### src/rtl/fwd_hazard_unit_if.sv
// ID-stage instruction fields, pipeline control and hazard/forwarding results
// exchanged between the pipeline (master) and the hazard unit (slave).
interface fwd_hazard_unit_if;
  logic       id_valid;
  logic [4:0] id_rs;
  logic [4:0] id_rt;
  logic       id_use_rs;
  logic       id_use_rt;
  logic       id_wr;
  logic [4:0] id_dst;
  logic       id_load;
  logic       id_md;
  logic       id_md_div;
  logic       id_rhl;
  logic       hold;
  logic       flush;
  logic       stall;
  logic [1:0] ex_rs_sel;
  logic [1:0] ex_rt_sel;
  logic       md_busy;

  modport master (
    output id_valid, id_rs, id_rt, id_use_rs, id_use_rt, id_wr, id_dst,
           id_load, id_md, id_md_div, id_rhl, hold, flush,
    input  stall, ex_rs_sel, ex_rt_sel, md_busy
  );

  modport slave (
    input  id_valid, id_rs, id_rt, id_use_rs, id_use_rt, id_wr, id_dst,
           id_load, id_md, id_md_div, id_rhl, hold, flush,
    output stall, ex_rs_sel, ex_rt_sel, md_busy
  );
endinterface

### src/rtl/fwd_hazard_unit.sv
// Forwarding-select and load-use / HI-LO interlock unit for a pipeline with
// EX, MEM1, MEM2 and WB stages; loads are only forwardable from WB.
module fwd_hazard_unit #(
  parameter int unsigned MUL_CYCLES = 4,
  parameter int unsigned DIV_CYCLES = 32
) (
  input logic              clk,
  input logic              rst_n,
  fwd_hazard_unit_if.slave hz
);

  typedef struct packed {
    logic       valid;
    logic       wr;
    logic [4:0] dst;
    logic       load;
  } rec_t;

  typedef struct packed {
    rec_t       p;
    logic [4:0] rs;
    logic [4:0] rt;
    logic       use_rs;
    logic       use_rt;
  } ex_rec_t;

  ex_rec_t    ex_q, ex_d;
  rec_t       mem1_q, mem1_d;
  rec_t       mem2_q, mem2_d;
  rec_t       wb_q, wb_d;
  logic [5:0] md_cnt_q, md_cnt_d;
  logic       stall_s;
  logic       md_busy_s;
  logic       md_issue_s;

  function automatic logic produces(input rec_t p, input logic [4:0] r);
    return p.valid & p.wr & (p.dst != 5'd0) & (p.dst == r);
  endfunction

  function automatic logic [1:0] fwd_sel(input logic use_r, input logic [4:0] r,
                                         input rec_t m1, input rec_t m2, input rec_t wb);
    logic [1:0] sel;
    if (!use_r)               sel = 2'b00;
    else if (produces(m1, r)) sel = 2'b01;
    else if (produces(m2, r)) sel = 2'b10;
    else if (produces(wb, r)) sel = 2'b11;
    else                      sel = 2'b00;
    return sel;
  endfunction

  // A younger ALU write of the same register shadows an older load.
  function automatic logic load_wait(input logic use_r, input logic [4:0] r,
                                     input rec_t ex, input rec_t m1);
    logic w;
    if (!use_r)               w = 1'b0;
    else if (produces(ex, r)) w = ex.load;
    else if (produces(m1, r)) w = m1.load;
    else                      w = 1'b0;
    return w;
  endfunction

  assign md_busy_s  = (md_cnt_q != 6'd0);
  assign stall_s    = hz.id_valid &
                      (load_wait(hz.id_use_rs, hz.id_rs, ex_q.p, mem1_q) |
                       load_wait(hz.id_use_rt, hz.id_rt, ex_q.p, mem1_q) |
                       ((hz.id_md | hz.id_rhl) & md_busy_s));
  assign md_issue_s = hz.id_md & hz.id_valid & ~stall_s & ~hz.hold & ~hz.flush;

  assign hz.stall     = stall_s;
  assign hz.md_busy   = md_busy_s;
  assign hz.ex_rs_sel = fwd_sel(ex_q.use_rs, ex_q.rs, mem1_q, mem2_q, wb_q);
  assign hz.ex_rt_sel = fwd_sel(ex_q.use_rt, ex_q.rt, mem1_q, mem2_q, wb_q);

  // Stage record advance, freeze and flush.
  always_comb begin
    ex_d   = ex_q;
    mem1_d = mem1_q;
    mem2_d = mem2_q;
    wb_d   = wb_q;
    if (hz.flush) begin
      ex_d   = '0;
      mem1_d = '0;
      if (!hz.hold) begin
        mem2_d = mem1_q;
        wb_d   = mem2_q;
      end else begin
        mem2_d = mem2_q;
        wb_d   = wb_q;
      end
    end else if (!hz.hold) begin
      wb_d   = mem2_q;
      mem2_d = mem1_q;
      mem1_d = ex_q.p;
      if (hz.id_valid && !stall_s) begin
        ex_d.p.valid = 1'b1;
        ex_d.p.wr    = hz.id_wr;
        ex_d.p.dst   = hz.id_dst;
        ex_d.p.load  = hz.id_load;
        ex_d.rs      = hz.id_rs;
        ex_d.rt      = hz.id_rt;
        ex_d.use_rs  = hz.id_use_rs;
        ex_d.use_rt  = hz.id_use_rt;
      end else begin
        ex_d = '0;
      end
    end else begin
      ex_d = ex_q;
    end
  end

  // HI/LO busy countdown; keeps running through hold and flush.
  always_comb begin
    md_cnt_d = md_cnt_q;
    if (md_issue_s) begin
      md_cnt_d = hz.id_md_div ? 6'(DIV_CYCLES) : 6'(MUL_CYCLES);
    end else if (md_cnt_q != 6'd0) begin
      md_cnt_d = md_cnt_q - 6'd1;
    end else begin
      md_cnt_d = 6'd0;
    end
  end

  // State registers.
  always_ff @(posedge clk or negedge rst_n) begin
    if (!rst_n) begin
      ex_q     <= '0;
      mem1_q   <= '0;
      mem2_q   <= '0;
      wb_q     <= '0;
      md_cnt_q <= 6'd0;
    end else begin
      ex_q     <= ex_d;
      mem1_q   <= mem1_d;
      mem2_q   <= mem2_d;
      wb_q     <= wb_d;
      md_cnt_q <= md_cnt_d;
    end
  end

endmodule

### src/flat_wrapper.sv
// flat-port wrapper written by rule: the top's interface ports become plain ports
module fwd_hazard_unit_flat 
#(
  parameter int unsigned MUL_CYCLES = 4,
  parameter int unsigned DIV_CYCLES = 32
)
  (clk, rst_n, hz_id_valid, hz_id_rs, hz_id_rt, hz_id_use_rs, hz_id_use_rt, hz_id_wr, hz_id_dst, hz_id_load, hz_id_md, hz_id_md_div, hz_id_rhl, hz_hold, hz_flush, hz_stall, hz_ex_rs_sel, hz_ex_rt_sel, hz_md_busy);
  fwd_hazard_unit_if hz_i ();
  input logic clk;
  input logic rst_n;
  input wire logic [$bits(hz_i.id_valid)-1:0] hz_id_valid;
  input wire logic [$bits(hz_i.id_rs)-1:0] hz_id_rs;
  input wire logic [$bits(hz_i.id_rt)-1:0] hz_id_rt;
  input wire logic [$bits(hz_i.id_use_rs)-1:0] hz_id_use_rs;
  input wire logic [$bits(hz_i.id_use_rt)-1:0] hz_id_use_rt;
  input wire logic [$bits(hz_i.id_wr)-1:0] hz_id_wr;
  input wire logic [$bits(hz_i.id_dst)-1:0] hz_id_dst;
  input wire logic [$bits(hz_i.id_load)-1:0] hz_id_load;
  input wire logic [$bits(hz_i.id_md)-1:0] hz_id_md;
  input wire logic [$bits(hz_i.id_md_div)-1:0] hz_id_md_div;
  input wire logic [$bits(hz_i.id_rhl)-1:0] hz_id_rhl;
  input wire logic [$bits(hz_i.hold)-1:0] hz_hold;
  input wire logic [$bits(hz_i.flush)-1:0] hz_flush;
  output wire logic [$bits(hz_i.stall)-1:0] hz_stall;
  output wire logic [$bits(hz_i.ex_rs_sel)-1:0] hz_ex_rs_sel;
  output wire logic [$bits(hz_i.ex_rt_sel)-1:0] hz_ex_rt_sel;
  output wire logic [$bits(hz_i.md_busy)-1:0] hz_md_busy;
  assign hz_i.id_valid = hz_id_valid;
  assign hz_i.id_rs = hz_id_rs;
  assign hz_i.id_rt = hz_id_rt;
  assign hz_i.id_use_rs = hz_id_use_rs;
  assign hz_i.id_use_rt = hz_id_use_rt;
  assign hz_i.id_wr = hz_id_wr;
  assign hz_i.id_dst = hz_id_dst;
  assign hz_i.id_load = hz_id_load;
  assign hz_i.id_md = hz_id_md;
  assign hz_i.id_md_div = hz_id_md_div;
  assign hz_i.id_rhl = hz_id_rhl;
  assign hz_i.hold = hz_hold;
  assign hz_i.flush = hz_flush;
  assign hz_stall = hz_i.stall;
  assign hz_ex_rs_sel = hz_i.ex_rs_sel;
  assign hz_ex_rt_sel = hz_i.ex_rt_sel;
  assign hz_md_busy = hz_i.md_busy;
  fwd_hazard_unit #(.MUL_CYCLES(MUL_CYCLES), .DIV_CYCLES(DIV_CYCLES)) u_core (.clk(clk), .rst_n(rst_n), .hz(hz_i));
endmodule
### config.mk
export PLATFORM = ihp-sg13g2
export DESIGN_NAME = fwd_hazard_unit_flat
export DESIGN_NICKNAME = d
export VERILOG_FILES = /design/src/rtl/fwd_hazard_unit_if.sv /design/src/rtl/fwd_hazard_unit.sv /design/src/flat_wrapper.sv
export SDC_FILE = /design/constraint.sdc
export NUM_CORES = 1
export LEC_CHECK = 0
export BUFFER_PORTS_ARGS = -buffer_cell sg13g2_buf_2
export CAP_MARGIN = 20
export CELL_PAD_IN_SITES_DETAIL_PLACEMENT = 0
export CELL_PAD_IN_SITES_GLOBAL_PLACEMENT = 1
export CORE_ASPECT_RATIO = 2
export CORE_MARGIN = 20
export CORE_UTILIZATION = 46
export DETAILED_ROUTE_END_ITERATION = 10
export PLACE_DENSITY_LB_ADDON = 0.1
export SLEW_MARGIN = 20
export SYNTH_ARGS = -nofsm -noshare
export SYNTH_HDL_FRONTEND = slang
export SYNTH_SLANG_ARGS = --single-unit
### constraint.sdc
create_clock -name clk -period 3.5 [get_ports clk]
set_clock_uncertainty 0.15 [all_clocks]
set_input_delay 0.175 -clock clk [delete_from_list [all_inputs] [get_ports clk]]
set_output_delay 0.175 -clock clk [all_outputs]
set_load 0.03 [all_outputs]
; Word-level counts from Yosys, hierarchy flattened
; Cells that the tools add are included.
[word_totals]
ff_bits = 48
input_bits = 27
output_inout_bits = 6
elab_cells = 90
[op_classes]
n_addsub = 1
eq_ne = 11
n_mux = 22
bitwise = 30
reduce_logical = 7
[ops]
columns = op, n
row1 = 20-bit two-way mux, 3
row2 = 5-bit == test, 10
row3 = 1-bit bitwise AND, 24
row4 = 5-bit nonzero test, 4
row5 = 6-bit two-way mux, 3
row6 = 2-bit two-way mux, 8
row7 = 8-bit two-way mux, 2
row8 = 1-bit two-way mux, 6
row9 = 6-bit nonzero test, 1
row10 = 6-bit by 1-bit subtractor with 6-bit output (second input constant), 1
row11 = 1-bit inverter, 3
row12 = 1-bit bitwise OR, 3
row13 = 2-bit by 1-bit inequality test with 1-bit output (second input constant), 1
row14 = 1-bit logical AND, 1
row15 = 1-bit zero test, 1

; Logic depth before layout (Yosys ltp)
; Gate-level depths: netlist of run 1.
[logic_depth]
word_depth = 14
ltp_mapped = 8
depth_no_buf = 6

; Least setup slack after synthesis of run 1
; Ideal clock, no wire load.
[synth_timing]
path_type = reg2reg
start = register u_core.md_cnt_q[0]
end = register u_core.ex_q[10] in the netlist's numbering
setup_time_ns = 0.127
arrival_time_ns = 1.145
t_required_ns = 3.223
setup_slack_ns = 2.078
path_stages_with_launch = 8
path_buffers = 1
synth_period_minus_slack_ns = 1.422
cell_sequence = dfrbpq_1 or4_2 nor3_2 nor2_2 nor4_2 o21ai_1 buf_4 o21ai_1
[synth_via]
elab_chain_len = 9
[synth_lines]
columns = item, line
row1 = from (decl), fwd_hazard_unit.sv:31  ; logic [5:0] md_cnt_q, md_cnt_d;
row2 = from (signal assigned), fwd_hazard_unit.sv:136  ; md_cnt_q <= md_cnt_d;
row3 = 6-bit nonzero test, fwd_hazard_unit.sv:62  ; assign md_busy_s = (md_cnt_q != 6'd0);
row4 = 1-bit bitwise AND, fwd_hazard_unit.sv:66  ; ((hz.id_md | hz.id_rhl) & md_busy_s));
row5 = 1-bit bitwise OR, fwd_hazard_unit.sv:65  ; load_wait(hz.id_use_rt, hz.id_rt, ex_q.p, mem1_q) |
row6 = 1-bit bitwise AND, fwd_hazard_unit.sv:63  ; assign stall_s = hz.id_valid &
row7 = 1-bit zero test, fwd_hazard_unit.sv:94  ; if (hz.id_valid && !stall_s) begin
row8 = 1-bit logical AND, fwd_hazard_unit.sv:94
row9 = 20-bit two-way mux, fwd_hazard_unit.sv:94
row10 = 20-bit two-way mux, fwd_hazard_unit.sv:90  ; end else if (!hz.hold) begin
row11 = 20-bit two-way mux, fwd_hazard_unit.sv:80  ; if (hz.flush) begin
row12 = to (signal assigned), fwd_hazard_unit.sv:126  ; ex_q <= '0;
row13 = to (signal assigned), fwd_hazard_unit.sv:132  ; ex_q <= ex_d;
row14 = to (decl), fwd_hazard_unit.sv:27  ; ex_rec_t ex_q, ex_d;
; Every way passes these cells. The select of a mux whose other input is x is not followed.
; A chain may end at the register's enable or synchronous reset.

; Final worst setup path of run 1
[layout_timing]
start = register u_core.mem1_q[4] in the netlist's numbering
end = register u_core.ex_q[18] in the netlist's numbering
[layout_via]
elab_chain_len = 14
elab_cells_between_ends = 20
cone_classes = eq/ne (2) / mux (9) / bitwise (6) / reduce/logical (3)
[layout_lines]
columns = item, line
row1 = from (decl), fwd_hazard_unit.sv:28  ; rec_t mem1_q, mem1_d;
row2 = from (signal assigned), fwd_hazard_unit.sv:133  ; mem1_q <= mem1_d;
row3 = 5-bit nonzero test, fwd_hazard_unit.sv:37  ; return p.valid & p.wr & (p.dst != 5'd0) & (p.dst == r);
row4 = 1-bit bitwise AND (2 in a row), fwd_hazard_unit.sv:37
row5 = 1-bit two-way mux, fwd_hazard_unit.sv:57  ; else if (produces(m1, r)) w = m1.load;
row6 = 1-bit two-way mux, fwd_hazard_unit.sv:56  ; else if (produces(ex, r)) w = ex.load;
row7 = 1-bit two-way mux, fwd_hazard_unit.sv:55  ; if (!use_r) w = 1'b0;
row8 = 1-bit bitwise OR (*), fwd_hazard_unit.sv:64  ; (load_wait(hz.id_use_rs, hz.id_rs, ex_q.p, mem1_q) |
row9 = 1-bit bitwise OR (*), fwd_hazard_unit.sv:65
row10 = 1-bit bitwise AND (*), fwd_hazard_unit.sv:63
row11 = 1-bit zero test (*), fwd_hazard_unit.sv:94
row12 = 1-bit logical AND (*), fwd_hazard_unit.sv:94
row13 = 20-bit two-way mux (*), fwd_hazard_unit.sv:94
row14 = 20-bit two-way mux (*), fwd_hazard_unit.sv:90
row15 = 20-bit two-way mux (*), fwd_hazard_unit.sv:80
; Every way passes the cells marked *; elsewhere a longest branch is shown, timed or not. The select of a mux whose other input is x is not followed.

==> results.md, run 1 <==
* Worst Hold Slack at 0.02335 ns
* Syn Nets at 320
* Resize count post-CTS at 0
* Fin. max-slew vios at 0
* Yosys warns at 1
* Chip width at 112.9 µm
* Syn Area/Cell at 16.71 µm²
* Clock latency on the worst-skew pair at between 0.15 and 0.2 ns
* Clock slew seen by the registers of the worst setup and hold paths at approximately 0.030 ns
* Achievable frequency at 0.5235 GHz
* Worst path top cell family by delay: compound AO/OA/AOI/OAI gates
* Total core area at just over 10000 µm²
* Switch share at 18.88%
* Vias in the first global route at 2160
* Via count at 2096
* Status: completed
* Clk sinks at 48
* P_int at about 1.1 mW
* Clock buffer depth at 2
* H-tree levels at 3
* Final nets at about 370
* CTS tree: done
* Clock Tree Root: buf_8
* Worst path max stage delay at 0.30 ns
* Tcrit/Tclk final at 54.57%
* PortBufs at 32
* Area after DPL at 5176 µm²
* Leakage at 316.7 nW
* Peak supply drop at 0.001403 V
* Reg2reg start: u_core.mem1_q[4]$_DFFE_PN0P_
* N_taps at 0
* Buf+Inv Stages, Crit Path at 2
* Combinational cell fraction of total power at 11.3%
* Data required, critical path at around 3.4 ns
* Sequential group share of total power at 63.9%
* Pre-antenna DRT Iters at 4
* Worst setup SP type: flop
* Largest net degree at the start of global routing at 9
* CP Cell Sequence: xnor2_1 -> nand4_1 -> nor3_1 -> a22oi_1 -> o21ai_1 -> buf_1 -> buf_1 -> o21ai_1
* Metal3 Resource Use GR at 8.348%
* Metal4 Track Usage GR at 0%
* Total power at 1.319 mW
* HPWL after DPL at between 7000 and 8000 µm
* PwrDens at 244.7 nW/µm²
* Final WL at 9643 µm
* Syn Inst Count at 293
* TritonCTS Buffers at 9
* Total congestion overflow at 0
* Hold Vio Cnt, Final at 0
* #FFs+latches synth at 48
* Hold_sp: hz_id_dst[1]
* Slew margin rel. at 87.83%
* Sequential area share after synthesis at slightly below 50%
* First-pass GRT wire length at 14760 µm
* ANT nets after route at 0
* Max_cap viols at 0
* Synth Cell Area at between 4000 and 5000 µm²
* Max stage delay cell, worst path: dfrbpq_1
* Diode count at 0
* Dpl cells at roughly 330
* Clock power frac at 24.9%
* Initial Util at 48.29%
* Critical path origin: u_core.mem1_q[4]$_DFFE_PN0P_
* Final Setup Violations at 0
* Metal2 Resource Use GR at 20.40%
* Initial antenna violation count at 0
* Max-fanout violation count at 0
* Layout area overhead at 10.08%
* Post-CTS Setup Bufs at 0
* Initial DRC Count at 95
* Tot GR Track Use at 6.804%
* Die Y at 185.9 µm
* Switching power at about 0.25 mW
* Crit path capture type: flop
* Hold_buf cts at 0
* Unique cell type count in the Yosys netlist at 29
* Layout Cells excl Fill at around 340
* Total negative setup slack at 0 ns
* RePlAce Congestion at 0.5056
* Proportion of layout cells with a drive suffix above 1 at between 10% and 20%
* Final critical-path required period at between 1.5 and 2 ns
* DRC viols at 0
* Worst-path maximum fanout at 8
* CP arrival at ~1.8 ns
* Vias per cell at 6.201
* Std-Cell Rows at 37
* Boundary pin count at 33
* Unrepaired setup endpoints after global routing: false
* Measured slew at the worst slew-check pin at 0.3053 ns
* GRT busiest layer: Metal2
* Setup Crit Path Kind: flop to flop
* Post-route cell area at 5389 µm²
* Die area at 21000 µm²
* Worst hold path type: primary input to flop
* Avg WL per Cell at 28.53 µm
==> layout make-up <==
class,count,area (µm²)
sequential,48,2351
timing repair buffer,50,420.9
inverter,23,125.2
multi-input combinational,208,2279
fill,602,4748
clock buffer,9,212.3
==> flip-flops by register name (all words and copies together) (netlist names) <==
name	cells
u_core.md_cnt_q	6
u_core.ex_q	20
u_core.mem1_q	8
u_core.wb_q	7
u_core.mem2_q	7
==> cells in the final DEF (no fill, tap or decap), types with 2 or more instances in the layout <==
| master | synthesis | layout |
|---|---|---|
| dfrbpq_1 | 48 | 48 |
| nand2_1 | 39 | 39 |
| buf_2 | 5 | 32 |
| o21ai_1 | 31 | 31 |
| xor2_1 | 29 | 29 |
| inv_1 | 23 | 23 |
| xnor2_1 | 22 | 22 |
| buf_1 | 5 | 18 |
| mux2_1 | 13 | 13 |
| a21oi_1 | 12 | 12 |
| nand2b_1 | 11 | 11 |
| nor2_1 | 10 | 10 |
| buf_8 | 0 | 9 |
| nor3_1 | 8 | 8 |
| nand4_1 | 8 | 8 |
| nor4_1 | 5 | 5 |
| and2_1 | 5 | 5 |
| nand3_1 | 3 | 3 |
| and4_2 | 2 | 2 |
| and3_1 | 2 | 2 |
==> worst reg2reg max path, stage by stage (launching register included) <==
cell and delay, ns:
dfrbpq_1 0.30, xnor2_1 0.14, nand4_1 0.16, nor3_1 0.15
a22oi_1 0.10, o21ai_1 0.29, buf_1 0.18, buf_1 0.23
o21ai_1 0.10
==> cells in the mapped netlist (all sizes together) <==
| cell | count | area [µm²] |
|---|---|---|
| nand2b | 11 | 99.79 |
| dlygate4sd2 | 2 | 29.03 |
| and3 | 2 | 25.40 |
| nand4 | 8 | 87.09 |
| o21ai | 31 | 281.2 |
| nor2b | 1 | 9.072 |
| nor3 | 9 | 88.91 |
| buf | 12 | 110.7 |
| xor2 | 29 | 420.9 |
| nand3 | 3 | 27.22 |
| a21o | 1 | 12.70 |
| xnor2 | 22 | 319.3 |
| dfrbpq | 48 | 2351 |
| mux2 | 13 | 235.9 |
| inv | 23 | 125.2 |
| and4 | 2 | 32.66 |
| nor4 | 6 | 76.20 |
| a22oi | 1 | 10.85 |
| a21oi | 12 | 108.9 |
| or4 | 1 | 16.33 |
| and2 | 5 | 45.36 |
| nor2 | 11 | 83.46 |
| nand2 | 39 | 283.0 |
| or3 | 1 | 14.52 |
==> routing by layer <==
layer | share of wire, % | wire [µm]
Metal5 | 0 | 0
Metal4 | 2.9 | 284
Metal3 | 36 | 3457
Metal2 | 61 | 5900
==> through the flow <==
stage,util (%),setup WS (ns)
2_1_floorplan,-,2.078
3_3_place_gp,51.07,1.667
3_5_place_dp,51.07,1.604
4_1_cts,53.16,1.589
5_1_grt,53.16,1.402
6_report,53.16,1.590
==> power groups by stage <==
stage | registers (mW) | clock network [mW] | logic (mW)
6_report | 0.842 | 0.328 | 0.149
3_3_place_gp | 0.848 | 0 | 0.148
3_5_place_dp | 0.850 | 0 | 0.149
4_1_cts | 0.843 | 0.332 | 0.149
2_1_floorplan | 0.839 | 0 | 0.106
5_1_grt | 0.847 | 0.351 | 0.165
==> logic make-up after synthesis <==
family / count (synthesis) / synth area share (%)
AOI/OAI and AO/OA: 45 / 8.450
buffers and inverters: 37 / 5.411
and+or+nand+nor: 99 / 18.16
xor gates and xnor gates: 51 / 15.12
DFF: 48 / 48.04
muxes: 13 / 4.818
==> final timing paths <==
| kind | slack (ns) | depth (start not counted) | endpoint |
|---|---|---|---|
| worst min-delay path | 0.02 | 3 | u_core.ex_q[14]$_DFFE_PN0P_ |
| min in group asynchronous | 0.05 | 1 | u_core.ex_q[13]$_DFFE_PN0P_ |
| worst max register to register | 1.59 | 8 | u_core.ex_q[18]$_DFFE_PN0P_ |
| worst max-delay path | 1.59 | 8 | u_core.ex_q[18]$_DFFE_PN0P_ |
| max in group asynchronous | 2.38 | 4 | u_core.mem2_q[6]$_DFFE_PN0N_ |
| worst min register to register | 0.15 | 2 | u_core.ex_q[0]$_DFFE_PN0P_ |
Note: power is estimated with default switching activity, not from simulation.
==> run 2, diff against run 1 <==
Settings changed: CORE_UTILIZATION 46 to 42.
Clock period 3.5 ns to 1.73 ns, I/O delays scaled along.
==> run 2 against run 1 <==
  * Critical path depth grew 2
  * Sequential cell count is the same
  * Routed wire length grew 2.5%
  * Worst setup slack lost 1.5 ns
  * Sequential share of layout area shrank 3.3 points
  * Non-clock buffer count grew 27
  * Core utilization shrank 1.0 points
  * Count of clock-buffer cells in the layout is the same
  * Total power grew 100%
  * Via count grew 4.2%
  * Final cell count grew 8.0%
  * First-iteration DRC count shrank 6.3%
  * Critical path type is now primary input to flop
  * Largest power group unchanged
  * Highest routed layer unchanged
==> results.md, run 2 (synthesis gave the netlist of run 1 again) <==
* Peak supply drop at 0.007469 V (+430%)
* Worst setup SP type: primary input
* Setup Crit Path Kind: primary input to flop
* Achievable frequency at 0.6053 GHz
* Via count at 2185 (+4.2%)
* TritonCTS Buffers at 9 (unchanged)
* Leading cell type in the layout, fill and taps excluded: dfrbpq_1
* H-tree levels at 3 (unchanged)
* Leakage at 365.5 nW (+15%)
* Buf+Inv Stages, Crit Path at 4 (+2)
* CP arrival at 1.57 ns (-0.24 ns)
* Biggest regs: u_core.ex_q: 20 flops, u_core.mem1_q: 8 flops
* Total negative setup slack at 0 ns (unchanged)
* Final critical-path required period at 1.652 ns
* Utilization after layout at 52.14% (-1.0 points)
* Unrepaired setup endpoints after global routing: false
* Reg with most FFs: u_core.ex_q
* Max stage delay cell, worst path: dlygate4sd3_1
* Vias in the first global route at 2179 (+0.88%)
* First-pass GRT wire length at 15120 µm (+2.4%)
* Depth of the most critical reg-to-reg path at 8 (unchanged)
* ANT nets after route at 0 (unchanged)
* Chip width at 116.3 µm (+3.0%)
* Std-Cell Rows at 39 (+5.4%)
* Slew margin rel. at 85.73% (-2.1 points)
* Total core area at 11180 µm² (+10%)
* Worst path max stage delay at 0.35 ns (+0.05 ns)
* Hold Vio Cnt, Final at 0 (unchanged)
* Die Y at 192.7 µm (+3.7%)
* Worst-path maximum fanout at 8 (unchanged)
* Worst hold path type: primary input to flop
* Max FFs per register at 20 (unchanged)
* CTS tree: done
* Combinational cell fraction of total power at 12.8% (+1.5 points)
* Clock slew seen by the registers of the worst setup and hold paths at 0.03 ns (about the same)
* Initial antenna violation count at 0 (unchanged)
* Clock latency on the worst-skew pair at 0.18 ns (about the same)
* Measured slew at the worst slew-check pin at 0.3579 ns (+0.05262 ns)
* PwrDens at 463.3 nW/µm² (+89%)
* Crit path capture type: flop
* Avg WL per Cell at 27.08 µm (-5.1%)
* Clk sinks at 48 (unchanged)
* Switch share at 18.62% (-0.25 points)
* Crit. path cell count at 10 (+2)
* Sequential group share of total power at 63.1% (-0.8 points)
* Tot GR Track Use at 6.461% (-0.34 points)
* Die area at 22420 µm² (+6.8%)
* Proportion of layout cells with a drive suffix above 1 at 14.25% (+0.045 points)
* Final Setup Violations at 0 (unchanged)
* Largest net degree at the start of global routing at 9 (unchanged)
* Total congestion overflow at 0 (unchanged)
* Worst path top cell family by delay: buffers and inverters
* N_taps at 0 (unchanged)
* PortBufs at 32 (unchanged)
* Boundary pin count at 33 (unchanged)
* Pre-antenna DRT Iters at 4 (unchanged)
* P_int at 2.197 mW (+110%)
* Tcrit/Tclk final at 95.50%
* Layout area overhead at 19.09%
* Status: completed
* Max-fanout violation count at 0 (unchanged)
* Final WL at 9883 µm (+2.5%)
* DRC viols at 0 (unchanged)
* RePlAce Congestion at 0.5162 (+2.1%)
* Max_cap viols at 0 (unchanged)
* Cell count of the worst hold path at 4 (+1)
* Vias per cell at 5.986 (-3.5%)
* Diode count at 0 (unchanged)
* CP Cell Sequence: dlygate4sd3_1 -> buf_2 -> xnor2_1 -> nand4_1 -> nor3_1 -> a22oi_1 -> o21ai_1 -> buf_8 -> buf_2 -> o21ai_1
* Switching power at 0.5029 mW (+100%)
* Initial DRC Count at 89 (-6.3%)
* Final nets at 394 (+7.4%)
* Clock Tree Root: buf_8
* Clock power frac at 24.2% (-0.7 points)
* Initial Util at 43.78% (-4.5 points)
* Data required, critical path at 1.64 ns (-1.76 ns)
* Most frequent cells in the layout: dfrbpq_1 (48), nand2_1 (39), buf_2 (33)
* Fin. max-slew vios at 0 (unchanged)
* HPWL after DPL at 7777 µm (+0.72%)
* Clock buffer depth at 2 (unchanged)
## run 2: cell types whose count changed in the layout (fill, tap and decap cells not counted), sizes merged
cell / before / now
buf: 59 / 63
dlygate4sd3: 0 / 23
## run 2: metrics by stage
stage | cell area [µm²] | worst slack (ns) | cells | power (mW) | hold WS [ns]
6_report | 5830 | 0.07785 | 365 | 2.701 | 0.08371
3_5_place_dp | 5224 | 0.1142 | 333 | 2.032 | 0.1154
4_1_cts | 5795 | 0.04607 | 364 | 2.715 | 0.004229
2_1_floorplan | 4895 | 0.3076 | 293 | 1.911 | 0.03351
5_1_grt | 5830 | 0.01301 | 365 | 2.805 | 0.08601
3_3_place_gp | 5224 | 0.1401 | 333 | 2.026 | 0.1114
## run 2: cell type report
class | count | area, µm²
inverters | 23 | 125.2
clock buffers | 9 | 212.3
multi-input cells | 208 | 2297
repair buffers | 77 | 843.7
fillers | 645 | 5351
flip-flops and latches | 48 | 2351
## run 2: final timing paths
check                      slack [ns]                         start                      endpoint
max                              0.08                   hz_id_rs[4]   u_core.ex_q[10]$_DFFE_PN0P_
min                              0.08                      hz_flush   u_core.ex_q[18]$_DFFE_PN0P_
max reg2reg                      0.11  u_core.mem1_q[5]$_DFFE_PN0P_   u_core.ex_q[10]$_DFFE_PN0P_
min reg2reg                      0.14   u_core.ex_q[18]$_DFFE_PN0P_   u_core.ex_q[18]$_DFFE_PN0P_
max in group asynchronous        0.62                         rst_n  u_core.md_cnt_q[2]$_DFF_PN0_
min in group asynchronous        0.37                         rst_n   u_core.ex_q[17]$_DFFE_PN0P_
## run 2: power by group through the flow
stage               combinational (mW)  sequential (mW)  clock, mW
finish                           0.344             1.70      0.653
global route                     0.381             1.71      0.711
CTS                              0.345             1.70      0.667
detailed placement               0.315             1.72          0
global placement                 0.311             1.71          0
floorplan                        0.214             1.70          0
## run 2: tightest hold or removal path: stages
cell,delay (ns)
buf_2,0.06
nor2b_1,0.12
nand2_1,0.07
o21ai_1,0.04
## run 2: per-layer routing
metal | track usage [%] | routed length [µm] | vias up
Metal1 | - | - | 1151
Metal2 | 19.76 | 6245 | 1002
Metal3 | 7.805 | 3537 | 32
Metal4 | 0 | 100 | 0
Metal5 | 0 | 0 | -
## run 2: repair_timing
item,4_1_cts,5_1_grt
endpoints found under the setup margin,0,9
gates resized for setup,0,2
hold buffers,22,1
endpoints found under the hold margin,21,2
setup buffers,0,0
